File: src/rtl/user_pkg.sv
// User-domain shared definitions: manager count and manager index map.
// The user subordinate address map is defined elsewhere and is not touched here.
package user_pkg;

   // Number of OBI managers living in the user domain.
   localparam int unsigned NumUserDomainManagers = 1;

   // Manager index of each user-domain manager on the crossbar.
   typedef enum int unsigned {
      UserDma = 0
   } user_manager_idx_e;

   // Byte enable used for full 32-bit word accesses.
   localparam logic [3:0] DmaBeFull = 4'hF;

endpackage

File: src/rtl/user_dma_mgr.sv
// User DMA manager: copies len_i 32-bit words from src_addr_i to dst_addr_i
// over a single OBI manager port, one transaction outstanding at a time,
// strictly alternating read then write for each word.
module user_dma_mgr
   import user_pkg::*;
#(
   parameter int unsigned AddrWidth = 32,
   parameter int unsigned DataWidth = 32,
   parameter int unsigned LenWidth  = 16
) (
   input  logic                 clk_i,
   input  logic                 rst_i,
   // control
   input  logic                 start_i,
   input  logic [AddrWidth-1:0] src_addr_i,
   input  logic [AddrWidth-1:0] dst_addr_i,
   input  logic [LenWidth-1:0]  len_i,
   output logic                 busy_o,
   output logic                 done_o,
   output logic                 error_o,
   // OBI manager
   output logic                 req_o,
   input  logic                 gnt_i,
   output logic [AddrWidth-1:0] addr_o,
   output logic                 we_o,
   output logic [3:0]           be_o,
   output logic [DataWidth-1:0] wdata_o,
   input  logic                 rvalid_i,
   input  logic [DataWidth-1:0] rdata_i,
   input  logic                 err_i
);

   typedef enum logic [2:0] {
      IDLE,
      RD_REQ,
      RD_RSP,
      WR_REQ,
      WR_RSP,
      DONE
   } state_e;

   localparam logic [AddrWidth-1:0] WordStep = AddrWidth'(4);
   localparam logic [LenWidth-1:0]  LastWord = LenWidth'(1);

   state_e               state_q, state_d;
   logic [AddrWidth-1:0] src_q, src_d;
   logic [AddrWidth-1:0] dst_q, dst_d;
   logic [LenWidth-1:0]  cnt_q, cnt_d;
   logic [DataWidth-1:0] buf_q, buf_d;
   logic                 err_q, err_d;

   // State and datapath registers; reset clears everything so stale
   // transfer context can never leak into the next launch.
   always_ff @(posedge clk_i or posedge rst_i) begin
      if (rst_i) begin
         state_q <= IDLE;
         src_q   <= '0;
         dst_q   <= '0;
         cnt_q   <= '0;
         buf_q   <= '0;
         err_q   <= 1'b0;
      end else begin
         // NOTE: non-blocking assignments so every register samples the
         // pre-edge value of the others, independent of statement order.
         state_q <= state_d;
         src_q   <= src_d;
         dst_q   <= dst_d;
         cnt_q   <= cnt_d;
         buf_q   <= buf_d;
         err_q   <= err_d;
      end
   end

   // Next-state and OBI output decode; the bus is driven only in request
   // states and is all-zero otherwise.
   always_comb begin
      // NOTE: every output of this block gets a default first, so no path
      // through the case statement can leave one unassigned and infer a latch.
      state_d = state_q;
      src_d   = src_q;
      dst_d   = dst_q;
      cnt_d   = cnt_q;
      buf_d   = buf_q;
      err_d   = err_q;
      req_o   = 1'b0;
      we_o    = 1'b0;
      be_o    = 4'h0;
      addr_o  = '0;
      wdata_o = '0;
      done_o  = 1'b0;

      unique case (state_q)
         IDLE: begin
            if (start_i) begin
               src_d   = {src_addr_i[AddrWidth-1:2], 2'b00};
               dst_d   = {dst_addr_i[AddrWidth-1:2], 2'b00};
               cnt_d   = len_i;
               err_d   = 1'b0;
               state_d = (len_i == '0) ? DONE : RD_REQ;
            end
         end

         RD_REQ: begin
            req_o  = 1'b1;
            be_o   = DmaBeFull;
            addr_o = src_q;
            if (gnt_i) state_d = RD_RSP;
         end

         RD_RSP: begin
            if (rvalid_i) begin
               if (err_i) begin
                  err_d   = 1'b1;
                  state_d = DONE;
               end else begin
                  buf_d   = rdata_i;
                  state_d = WR_REQ;
               end
            end
         end

         WR_REQ: begin
            req_o   = 1'b1;
            we_o    = 1'b1;
            be_o    = DmaBeFull;
            addr_o  = dst_q;
            wdata_o = buf_q;
            if (gnt_i) state_d = WR_RSP;
         end

         WR_RSP: begin
            if (rvalid_i) begin
               if (err_i) begin
                  err_d   = 1'b1;
                  state_d = DONE;
               end else begin
                  src_d   = src_q + WordStep;
                  dst_d   = dst_q + WordStep;
                  cnt_d   = cnt_q - LastWord;
                  state_d = (cnt_q == LastWord) ? DONE : RD_REQ;
               end
            end
         end

         DONE: begin
            done_o  = 1'b1;
            state_d = IDLE;
         end

         default: state_d = IDLE;
      endcase
   end

   assign busy_o  = (state_q != IDLE);
   assign error_o = err_q;

endmodule

File: config.mk
export PLATFORM = asap7
export DESIGN_NAME = user_dma_mgr
export DESIGN_NICKNAME = d
export VERILOG_FILES = /design/src/rtl/user_pkg.sv /design/src/rtl/user_dma_mgr.sv
export SDC_FILE = /design/constraint.sdc
export NUM_CORES = 1
export LEC_CHECK = 0
export BUFFER_PORTS_ARGS = -buffer_cell BUFx2_ASAP7_75t_R
export CAP_MARGIN = 20
export CORE_UTILIZATION = 51
export CORNER = TC
export DETAILED_ROUTE_END_ITERATION = 10
export PLACE_DENSITY = 0.79
export RECOVER_POWER = 100
export SYNTH_ARGS = -nofsm -noshare
export SYNTH_HDL_FRONTEND = slang
export SYNTH_SLANG_ARGS = --single-unit
File: constraint.sdc
# times in ps, capacitances in fF
create_clock -name clk_i -period 306 [get_ports clk_i]
set_input_delay 30.6 -clock clk_i [delete_from_list [all_inputs] [get_ports clk_i]]
set_output_delay 30.6 -clock clk_i [all_outputs]
set_load 0.5 [all_outputs]
==> After elaboration in Yosys (flattened, before gate mapping) <==
Cells that the tools add are included.
{ "word_totals": {"in_bits": 118, "ram_bits": 0, "latchBits": 0, "mem_bits_ro": 0, "elab_cells": 67, "ff_bits": 116, "memories": 0} }
{ "op_classes": {"muxes": 32, "shifts": 0, "reduce_logical": 11, "addsub": 3, "div": 0, "mul": 0, "bitwise_logic": 1, "magnitude_cmp": 0, "eq_ne": 14} }
{ "op_table": {"columns": ["op", "count"], "rows": [
  ["32-bit two-way mux", 7],
  ["32-bit case mux with 2 select lines", 3],
  ["32-bit by 3-bit adder with 32-bit output, second input constant", 2],
  ["16-bit two-way mux", 3],
  ["16-bit case mux with 2 select lines", 1],
  ["3-bit two-way mux", 9],
  ["16-bit by 1-bit equality test with 1-bit output, second input constant", 1],
  ["16-bit zero test", 1],
  ["16-bit by 1-bit subtractor with 16-bit output, second input constant", 1],
  ["3-bit case mux with 5 select lines", 1],
  ["2-bit != test, second input constant", 6],
  ["4-bit AND reduction", 2],
  ["3-bit by 2-bit equality test with 1-bit output, second input constant", 2],
  ["3-bit equality test, second input constant", 2],
  ["1-bit two-way mux", 6],
  ["5-bit AND reduction", 1],
  ["4-bit two-way mux", 1],
  ["2-bit by 1-bit != test with 1-bit output, second input constant", 2],
  ["2-bit nonzero test", 2],
  ["2-bit OR reduction", 2],
  ["3-bit by 1-bit equality test with 1-bit output, second input constant", 1],
  ["3-bit zero test", 1],
  ["3-bit AND reduction", 1],
  ["3-bit nonzero test", 1],
  ["other kinds (2)", 2]
]} }

==> Longest topological paths before layout <==
Gate-level depths: netlist (run 1).
{ "depth": {"ltp_word": 5, "mapped_depth": 8} }

==> Worst setup path after synthesis (run 1) <==
OpenSTA, ideal clock, no wires.
{ "synth_path": {"kind": "flip-flop to flip-flop", "startpoint": "register dst_q[4]", "endpoint": "register dst_q[31]", "path_slack_ps": -28.7, "arrival_ps": 326.2, "period_less_slack_ps": 334.7, "required_time_ps": 297.5, "setup_ps": 8.5, "stages_incl_launch_ff": 6, "path_cell_list": "DFFASRHQNx1 OR5x1 OR5x1 OR3x2 OR5x1 OA211x2"} }
{ "synth_between": {"elab_chain_cells": 4} }
{ "synth_lines": {"columns": ["element", "line_no", "rtl"], "rows": [
  ["start: declaration", "user_dma_mgr.sv:47", "logic [AddrWidth-1:0] dst_q, dst_d;"],
  ["start signal: assignment", "user_dma_mgr.sv:67", "dst_q <= dst_d;"],
  ["32-bit by 3-bit adder with 32-bit output", "user_dma_mgr.sv:138", "dst_d = dst_q + WordStep;"],
  ["32-bit two-way mux", "user_dma_mgr.sv:133", "if (err_i) begin"],
  ["32-bit two-way mux", "user_dma_mgr.sv:132", "if (rvalid_i) begin"],
  ["32-bit case mux with 2 select lines", "user_dma_mgr.sv:92", "unique case (state_q)"]
]} }
Every way passes these cells. The select of a mux whose other input is x is not followed.
A chain may end at the register's enable or synchronous reset.

==> Final worst setup path (run 1) <==
{ "layout_path": {"startpoint": "register state_q[2]", "endpoint": "register src_q[11]"} }
{ "layout_between": {"elab_chain_cells": 3, "elab_cells_between_ends": 8} }
{ "layout_lines": {"columns": ["element", "line_no", "rtl"], "rows": [
  ["start: declaration", "user_dma_mgr.sv:45", "state_e state_q, state_d;"],
  ["start signal: assignment", "user_dma_mgr.sv:65", "state_q <= state_d;"],
  ["3-bit equality test / 3-bit zero test (equally long branches)", "user_dma_mgr.sv:92", null],
  ["2-bit != test (no line) / 2-bit nonzero test (equally long branches)", null, null],
  ["4-bit AND reduction (no line)", null, null],
  ["end signal: assignment", "user_dma_mgr.sv:66", "src_q <= src_d;"],
  ["end: declaration", "user_dma_mgr.sv:46", "logic [AddrWidth-1:0] src_q, src_d;"]
]} }
Several ways; a longest one is shown, not always the timed one.

==> impl_metrics.env, run 1 <==
export IMPL_status="finished with violations"
export IMPL_failed_checks="slew limit, setup timing"
export IMPL_synth_common_cells="112 x DFFASRHQNx1, 83 x BUFx2, 80 x NAND2x1"
export IMPL_crit_family="buffers and inverters"
export IMPL_dr_wl_m3_um=1610
export IMPL_critPathArrivalTime_ps=372
export IMPL_path_class="flip-flop to flip-flop"
export IMPL_clock_sinks=112
export IMPL_reg2regPathDepth=8
export IMPL_dp_hpwl_um=2120
export IMPL_rsz0062_at_grt="yes"
export IMPL_fin_crit_sh_pct=104
export IMPL_fin_nets=1482
export IMPL_area_growth_synth_to_final_pct=39.3
export IMPL_critical_path_max_stage_delay_ps=66
export IMPL_power_mw=2.92
export IMPL_relSlewSlack_pct=-28.1
export IMPL_cp_cell_sequence="BUFx3 > BUFx3 > NOR2x1 > AO22x2 > NAND2x2 > BUFx4 > OA21x2 > AO21x1"
export IMPL_fin_ws_ps=-13.1
export IMPL_synth_top_area_share_pct=37.4
export IMPL_cts_tree="done"
export IMPL_critPathCapture="src_q[11]"
export IMPL_required_ps=359
export IMPL_routed_wl_um=3190
export IMPL_rr_startpoint="state_q[2]"
export IMPL_root_buffer="BUFx4"
export IMPL_hold_path_class="primary input to flip-flop"
export IMPL_finalInstanceArea_sq_um=158
export IMPL_max_slew_worst_pin_slew_ps=410
export IMPL_r2r_end="src_q[11]"
export IMPL_dpl_cell_area_sq_um=139
export IMPL_grt_pass1_wl_um=4800
export IMPL_initial_core_util_pct=52.4
export IMPL_synth_cells=866
export IMPL_peakVddDrop_mv=6.90
export IMPL_cp_slowest_cell="DFFASRHQNx1"
export IMPL_drtPass1Iterations=4
export IMPL_clkTransAtPathRegs_ps=33
export IMPL_synth_area_leaders="DFFASRHQNx1 37%, OA21x2 6.4%, NAND2x1 6.2%"
export IMPL_synth_seq_area_share_pct=37.4
export IMPL_port_buffers=184
export IMPL_m4_wirelength_um=465
export IMPL_crit_top_cell="BUFx3"
export IMPL_die_w_um=16.9
export IMPL_path_buf_inv=3
export IMPL_grt_pass1_vias=9780
export IMPL_leakage_nw=130
export IMPL_cts_made_buffers=9
export IMPL_die_height_um=16.9
export IMPL_maxSlewViolCount=45
export IMPL_drt_iter0_markers=281
export IMPL_cp_end_kind="flip-flop"
export IMPL_power_per_cell_area_nw_per_um2=18500
export IMPL_synth_most_common_cell="DFFASRHQNx1"
export IMPL_setup_viol=91
export IMPL_critical_path_startpoint_type="flip-flop"
export IMPL_post_route_util_pct=73.1
export IMPL_clockBufferDepth=2
export IMPL_maxCapViolations=0
export IMPL_track_usage_pct=12.9
export IMPL_fmax_mhz=3130
export IMPL_syn_area_per_cell_sq_um=0.131
export IMPL_antennaDiodeCount=0
export IMPL_fin_crit_ps=319
export IMPL_grt_ovfl_total=0
export IMPL_crit_cells=8
export IMPL_finalHoldViolations=0
export IMPL_path_max_fanout=15
export IMPL_yosysTopAreaCell="DFFASRHQNx1"
export IMPL_yosys_most_used_dff="DFFASRHQNx1"
export IMPL_fp_dieArea_sq_um=286
export IMPL_syn_area_sq_um=114
export IMPL_rows=54
export IMPL_skew_ps=6.26
export IMPL_place_gp_congestion=0.580
export IMPL_grt_max_degree=45
export IMPL_coreArea_sq_um=217
export IMPL_dr_total_vias=10900
export IMPL_wl_per_cell_um=2.16
export IMPL_htreeDepth=3
export IMPL_ys_async_sr_fraction_pct=100
export IMPL_ant_nets=0
export IMPL_io_pins=191
export IMPL_ff2ff_setup_slack_ps=-13
export IMPL_whs_ps=5.19
export IMPL_drive_above_1_share_pct=47.5
export IMPL_yosys_cell_types_count=33
export IMPL_wl_m2_um=989
export IMPL_vias_per_cell=7.36
export IMPL_hold_path_cell_count=3
export IMPL_crit_start="state_q[2]"
export IMPL_ys_ff_latch=112
export IMPL_drc=0
export IMPL_clock_latency_ps=70
export IMPL_ys_warn_count=1
==> per-layer routing <==
layer / vias up / share of wire, % / global-route usage (%)
M1: 4005 / - / -
M2: 5698 / 31 / 29.2
M3: 1034 / 50 / 27.0
M4: 133 / 15 / 2.83
M5: 0 / 3.9 / 3.59
M6: 0 / 0 / 0
M7: - / 0 / 0
==> layout make-up <==
| class | instances | area [sq um] |
|---|---|---|
| Fill cell | 1057 | 58.3 |
| Tie cell | 114 | 4.99 |
| Tap cell | 108 | 3.15 |
| Sequential cell | 112 | 42.5 |
| Inverter | 71 | 3.21 |
| Multi-Input combinational cell | 597 | 62.8 |
| Clock inverter | 6 | 1.06 |
| Clock buffer | 10 | 0.991 |
| Timing Repair Buffer | 459 | 39.5 |
==> cell families after synthesis <==
| group | count (synthesis) | share of synthesized area, % |
|---|---|---|
| compound gates | 296 | 29.5 |
| xor+xnor | 1 | 0.141 |
| buf+inv | 157 | 8.45 |
| flops | 112 | 37.4 |
| other cells | 2 | 0.0771 |
| simple gates | 298 | 24.5 |
==> power breakdown <==
part / leakage (nW) / switching, mW / internal (mW) / total [mW]
registers: 20.5 / 0.181 / 0.740 / 0.921
clock network: 1.93 / 0.159 / 0.0700 / 0.229
logic: 108 / 0.840 / 0.930 / 1.77
==> layout by cell type (no fill, tap or decap), types with 40 or more instances in the layout <==
cell,n
OR3x1,44
NAND2x1,79
BUFx2,270
DFFASRHQNx1,112
TIEHIx1,112
OA211x2,49
NOR2x1,40
INVx1,67
BUFx3,150
OA21x2,71
AO21x1,60
==> what timing repair did <==
item                                    4_1_cts  5_1_grt
gates cloned                                  5        5
gates resized for setup                      90       45
setup buffers                                14       13
pin swaps                                    21       17
endpoints found under the setup margin       79      113
endpoints found under the hold margin       127        4
hold buffers                                133        4
==> state kept, by name (all words and copies together) (netlist names) <==
register,count
buf_q,32
cnt_q,16
dst_q,30
error_o,1
src_q,30
state_q,3
==> worst min-delay path by stage <==
stage	from	endpoint	slack (ps)
finish	dst_addr_i[3]	dst_q[3]	5
global route	dst_addr_i[3]	dst_q[3]	0.07
CTS	src_addr_i[10]	src_q[10]	0.5
detailed placement	len_i[4]	cnt_q[4]	58
global placement	src_addr_i[4]	src_q[4]	57
floorplan	len_i[4]	cnt_q[4]	36
==> per-stage QoR <==
step | instances | setup WS (ps) | setup TNS (ps)
2_1_floorplan | 978 | -28.3 | -187
6_report | 1477 | -13.1 | -448
5_1_grt | 1477 | -20.2 | -1512
3_3_place_gp | 1288 | -12.0 | -37.0
3_5_place_dp | 1288 | -14.5 | -60.6
4_1_cts | 1455 | -11.1 | -317
==> tightest hold or removal path: stages <==
cell,delay (ps)
BUFx2,16
AO21x1,20
AO32x1,26
(Power assumes the default switching activity.)
==> inputs of run 2 (changes only) <==
- CORE_UTILIZATION: 51 -> 52
- CTS_BUF_LIST: not set -> BUFx8_ASAP7_75t_R
- PLACE_DENSITY: 0.79 -> 0.78
- TNS_END_PERCENT: not set -> 30
==> run 2 against run 1 <==
Compared with the run above: the flow finishes with violations (setup timing); sequential share of layout area increased by 2.2 points; die area decreased by 1.7%; global-route usage decreased by 0.61 points; routed wire length decreased by 5.0%; first-iteration DRC count decreased by 1.4%; register-to-register slack got worse by 2 ps; critical endpoint is now dst_q[2]; fmax decreased by 0.49%; combinational power decreased by 9.6%.
==> impl_metrics.env, run 2 (synthesis gave the netlist of run 1 again) <==
export IMPL_cts_made_buffers=9
export IMPL_fin_crit_ps=321
export IMPL_dr_total_vias=10300
export IMPL_path_max_fanout=53
export IMPL_drive_above_1_share_pct=41.7
export IMPL_hold_path_class="primary input to flip-flop"
export IMPL_routed_wl_um=3030
export IMPL_vias_per_cell=7.60
export IMPL_clock_sinks=112
export IMPL_relSlewSlack_pct=3.75
export IMPL_leakage_nw=113
export IMPL_p_sw_mw=1.13
export IMPL_top_regs="buf_q (32), dst_q (30), src_q (30)"
export IMPL_fin_crit_sh_pct=105
export IMPL_wl_m2_um=976
export IMPL_combPwrFrac_pct=57.4
export IMPL_area_growth_synth_to_final_pct=28.7
export IMPL_maxCapViolations=0
export IMPL_htreeDepth=3
export IMPL_fmax_mhz=3120
export IMPL_top_register="buf_q"
export IMPL_grt_pass1_wl_um=4550
export IMPL_antennaDiodeCount=0
export IMPL_final_common_cell="BUFx2"
export IMPL_die_height_um=16.8
export IMPL_drt_iter0_markers=277
export IMPL_fin_nets=1368
export IMPL_port_buffers=184
export IMPL_grt_max_degree=54
export IMPL_grt_ovfl_total=0
export IMPL_wl_per_cell_um=2.23
export IMPL_required_ps=356
export IMPL_ant_nets=0
export IMPL_rsz0062_at_grt="yes"
export IMPL_fin_ws_ps=-14.7
export IMPL_rows=54
export IMPL_switching_share_pct=40.5
export IMPL_pre_cts_ws_ps=-13.5
export IMPL_failed_checks="setup timing"
export IMPL_max_slew_worst_pin_slew_ps=308
export IMPL_dr_wl_m3_um=1500
export IMPL_largest_reg_flops=32
export IMPL_tns_ps=-209
export IMPL_finalHoldViolations=0
export IMPL_finalInstanceArea_sq_um=146
export IMPL_skew_ps=4.09
export IMPL_place_gp_congestion=0.551
export IMPL_cts_tree="done"
export IMPL_track_usage_pct=12.2
export IMPL_peakVddDrop_mv=5.59
export IMPL_die_w_um=16.8
export IMPL_power_frac_seq_pct=33.3
export IMPL_grt_pass1_vias=9233
export IMPL_setup_viol=55
export IMPL_clock_latency_ps=57
export IMPL_io_pins=191
export IMPL_power_per_cell_area_nw_per_um2=19100
export IMPL_clkTransAtPathRegs_ps=21
export IMPL_p_int_mw=1.66
export IMPL_dp_cells=1273
export IMPL_critPathArrivalTime_ps=371
export IMPL_final_cells=1361
export IMPL_coreArea_sq_um=215
export IMPL_status="finished with violations"
export IMPL_root_buffer="BUFx8"
export IMPL_layout_common_cells="245 x BUFx2, 112 x DFFASRHQNx1, 112 x TIEHIx1"
export IMPL_initial_core_util_pct=52.8
export IMPL_fp_dieArea_sq_um=281
export IMPL_critical_path_startpoint_type="flip-flop"
export IMPL_m4_wirelength_um=459
export IMPL_dp_hpwl_um=2060
export IMPL_drc=0
export IMPL_path_class="flip-flop to flip-flop"
export IMPL_cp_end_kind="flip-flop"
export IMPL_drtPass1Iterations=4
export IMPL_post_route_util_pct=68.0
export IMPL_maxSlewViolCount=0
export IMPL_clockBufferDepth=2
export IMPL_dpl_cell_area_sq_um=138
export IMPL_clkPwrFrac_pct=9.2
==> run 2: final timing paths <==
kind / start / endpoint / slack (ps) / cells past startpoint
worst max-delay path: state_q[2] / dst_q[2] / -15 / 7
worst min-delay path: gnt_i / state_q[0] / 3 / 3
worst max register to register: state_q[2] / dst_q[2] / -15 / 7
worst min register to register: cnt_q[12] / cnt_q[12] / 59 / 1
max in group asynchronous: rst_i / dst_q[31] / 45 / 4
min in group asynchronous: rst_i / src_q[16] / 61 / 3
==> run 2: area by class of cell <==
| type | instances | area, sq um |
|---|---|---|
| clock buffers | 9 | 1.57 |
| clock inverters | 5 | 0.423 |
| fillers | 1144 | 68.8 |
| inverters | 71 | 3.13 |
| multi-input cells | 597 | 62.1 |
| flip-flops and latches | 112 | 42.5 |
| well taps | 108 | 3.15 |
| tie cells | 114 | 4.99 |
| repair buffers | 345 | 28.3 |
==> run 2: timing repair <==
item                                    CTS  global route
hold buffers                             49             0
cloned                                    2             6
pin swaps                                18            10
endpoints found under the setup margin   82           106
setup buffers                             3            14
hold endpoints to repair                 79             0
gates resized for setup                  13            24
==> run 2: layer usage <==
metal | track usage (%) | share of wire, % | vias to the layer above
M7 | 0 | 0 | -
M6 | 0 | 0 | 0
M5 | 2.84 | 3.0 | 0
M4 | 3.14 | 15 | 104
M3 | 24.4 | 50 | 920
M2 | 29.5 | 32 | 5541
M1 | - | - | 3775
==> run 2: power groups by stage <==
stage	combinational (mW)	sequential [mW]	clock, mW
3_5_place_dp	1.50	0.935	0
2_1_floorplan	1.09	0.954	0
4_1_cts	1.53	0.924	0.258
3_3_place_gp	1.49	0.931	0
6_report	1.60	0.929	0.258
5_1_grt	1.67	0.941	0.271
==> run 2: critical path, stage by stage (launching register included) <==
cell	delay, ps
DFFASRHQNx1	77
BUFx2	34
NOR2x1	15
AO22x2	36
NAND2x2	19
BUFx10	35
OR3x1	39
OA211x2	37
==> run 2: through the flow <==
step	hold slack (ps)	power, mW
global route	3.21	2.88
global placement	55.7	2.42
detailed placement	56.3	2.44
floorplan	35.8	2.05
CTS	2.41	2.72
finish	2.97	2.79
==> inputs of run 3 (changes only) <==
- CORE_UTILIZATION: 52 -> 57
- PLACE_DENSITY: 0.78 -> 0.81
- clock period: 306 -> 350 ps (I/O delays scaled with it)
==> run 3 against run 2 <==
Compared with the run above: non-clock buffer count decreased by 52; clock-buffer cell count rose by 1; the flow finishes with violations (slew limit); sequential power decreased by 9.5%; worst hold slack lost 1.6 ps; power fell by 16%; largest cell class unchanged; first-iteration DRC count rose by 1.8%; critical path depth is 1 lower; routed wire length down 7.4%; flip-flop and latch count unchanged.
==> impl_metrics.env, run 3 (synthesis gave the netlist of run 1 again) <==
export IMPL_critical_path_max_stage_delay_ps=78
export IMPL_cp_slowest_cell="DFFASRHQNx1"
export IMPL_grt_max_degree=49
export IMPL_grt_use_m2_pct=30.2
export IMPL_failed_checks="slew limit"
export IMPL_cp_end_kind="primary output"
export IMPL_track_usage_pct=12.9
export IMPL_maxCapViolations=0
export IMPL_max_slew_worst_pin_slew_ps=422
export IMPL_routed_wl_um=2810
export IMPL_port_buffers=184
export IMPL_rr_startpoint="dst_q[5]"
export IMPL_min_delay_start="dst_addr_i[17]"
export IMPL_largest_reg_flops=32
export IMPL_power_mw=2.34
export IMPL_skew_ps=4.75
export IMPL_cp_cell_sequence="INVx2 > BUFx3 > OR3x1 > BUFx6f > NOR2x1 > BUFx2"
export IMPL_root_buffer="BUFx8"
export IMPL_clock_latency_ps=58
export IMPL_area_growth_synth_to_final_pct=23.6
export IMPL_fp_dieArea_sq_um=260
export IMPL_final_cells=1303
export IMPL_fmax_mhz=2910
export IMPL_maxSlewViolCount=49
export IMPL_htreeDepth=3
export IMPL_clockBufferDepth=2
export IMPL_gr_max_usage_layer="M2"
export IMPL_vias_per_cell=7.61
export IMPL_power_per_cell_area_nw_per_um2=16600
export IMPL_critPathArrivalTime_ps=308
export IMPL_die_w_um=16.1
export IMPL_leakage_nw=103
export IMPL_drive_above_1_share_pct=38.8
export IMPL_grt_pass1_vias=9174
export IMPL_fin_nets=1314
export IMPL_clkTransAtPathRegs_ps=22
export IMPL_hold_path_class="primary input to flip-flop"
export IMPL_finalHoldViolations=0
export IMPL_dp_hpwl_um=2050
export IMPL_antennaDiodeCount=0
export IMPL_drt_iter0_markers=282
export IMPL_critical_path_startpoint_type="flip-flop"
export IMPL_grt_util_m3_pct=26.3
export IMPL_wl_per_cell_um=2.15
export IMPL_dr_total_vias=9915
export IMPL_setup_viol=0
export IMPL_regArea_sq_um=42.5
export IMPL_path_class="flip-flop to primary output"
export IMPL_top_regs="buf_q (32), dst_q (30), src_q (30)"
export IMPL_path_max_fanout=33
export IMPL_io_pins=191
export IMPL_grt_ovfl_total=0
export IMPL_coreArea_sq_um=193
export IMPL_crit_start="state_q[2]"
export IMPL_layout_common_cells="234 x BUFx2, 112 x DFFASRHQNx1, 112 x TIEHIx1"
export IMPL_fin_crit_sh_pct=98.0
export IMPL_relSlewSlack_pct=-31.9
export IMPL_drc=0
export IMPL_status="finished with violations"
export IMPL_final_common_cell="BUFx2"
export IMPL_top_register="buf_q"
export IMPL_path_buf_inv=4
export IMPL_m4_usage_pct=3.31
export IMPL_crit_family="buffers and inverters"
export IMPL_cts_made_buffers=9
export IMPL_die_height_um=16.1
export IMPL_place_gp_congestion=0.616
export IMPL_clock_sinks=112
export IMPL_peakVddDrop_mv=4.87
export IMPL_ant_nets=0
export IMPL_grt_pass1_wl_um=4460
export IMPL_fin_crit_ps=343
export IMPL_whs_ps=1.36
export IMPL_multi_input_area_sq_um=61.5
export IMPL_dp_cells=1236
export IMPL_cts_tree="done"
export IMPL_fill_cells=1042
export IMPL_required_ps=315
export IMPL_initial_core_util_pct=58.7
export IMPL_drtPass1Iterations=4
export IMPL_rows=51
## run 3: cell count changes in the layout (fill, tap and decap cells not counted), moves of 2 or more
cell     change
BUFx3       -30
BUFx2       -11
BUFx10       -4
BUFx4f       -4
AND2x4       -3
BUFx12f      -2
INVx3        -2
## run 3: timing repair
| item | in CTS | in global routing |
|---|---|---|
| setup buffers | 2 | 5 |
| endpoints found under the hold margin | 43 | 1 |
| resized for setup | 3 | 4 |
| setup endpoints to repair | 68 | 65 |
| gates cloned | 0 | 0 |
| hold buffers | 43 | 1 |
| pin swaps | 0 | 0 |
## run 3: final timing paths
kind,to,slack (ps),depth (start not counted)
worst max-delay path,wdata_o[0],7,6
worst min-delay path,dst_q[17],1,3
worst max register to register,dst_q[31],14,5
worst min register to register,cnt_q[12],61,1
max in group asynchronous,state_q[2],87,3
min in group asynchronous,buf_q[25],87,2
## run 3: metal layers
| layer | wire (um) | part of all wire [%] |
|---|---|---|
| M7 | 0 | 0 |
| M6 | 0 | 0 |
| M5 | 96 | 3.4 |
| M4 | 384 | 14 |
| M3 | 1420 | 51 |
| M2 | 908 | 32 |
## run 3: metrics by stage
step | setup slack, ps | util [%] | setup TNS (ps) | cell area, sq um
6_report | 6.89 | 72.6 | 0 | 140
3_3_place_gp | 17.2 | 69.4 | 0 | 134
4_1_cts | 2.90 | 72.3 | 0 | 140
2_1_floorplan | 15.3 | - | 0 | 118
5_1_grt | -1.74 | 72.6 | -3.03 | 140
3_5_place_dp | 15.1 | 69.4 | 0 | 134
## run 3: layout make-up
| type | instances | area share (%) |
|---|---|---|
| clock inverters | 6 | 0.374 |
| tie cells | 114 | 3.55 |
| well taps | 102 | 2.12 |
| inverters | 71 | 2.22 |
| flip-flops and latches | 112 | 30.3 |
| multi-input cells | 595 | 43.8 |
| repair buffers | 293 | 16.4 |
| clock buffers | 10 | 1.25 |
## run 3: worst min-delay path: cells and delay by family
family | cells | cell delay (ps)
compound gates | 2 | 22
buf+inv | 1 | 16
## run 3: power by group
| part | leakage [nW] | switching [mW] | internal [mW] |
|---|---|---|---|
| Clock | 3.00 | 0.136 | 0.106 |
| Combinational | 79.3 | 0.627 | 0.625 |
| Sequential | 20.5 | 0.191 | 0.650 |
| Total | 103 | 0.954 | 1.38 |
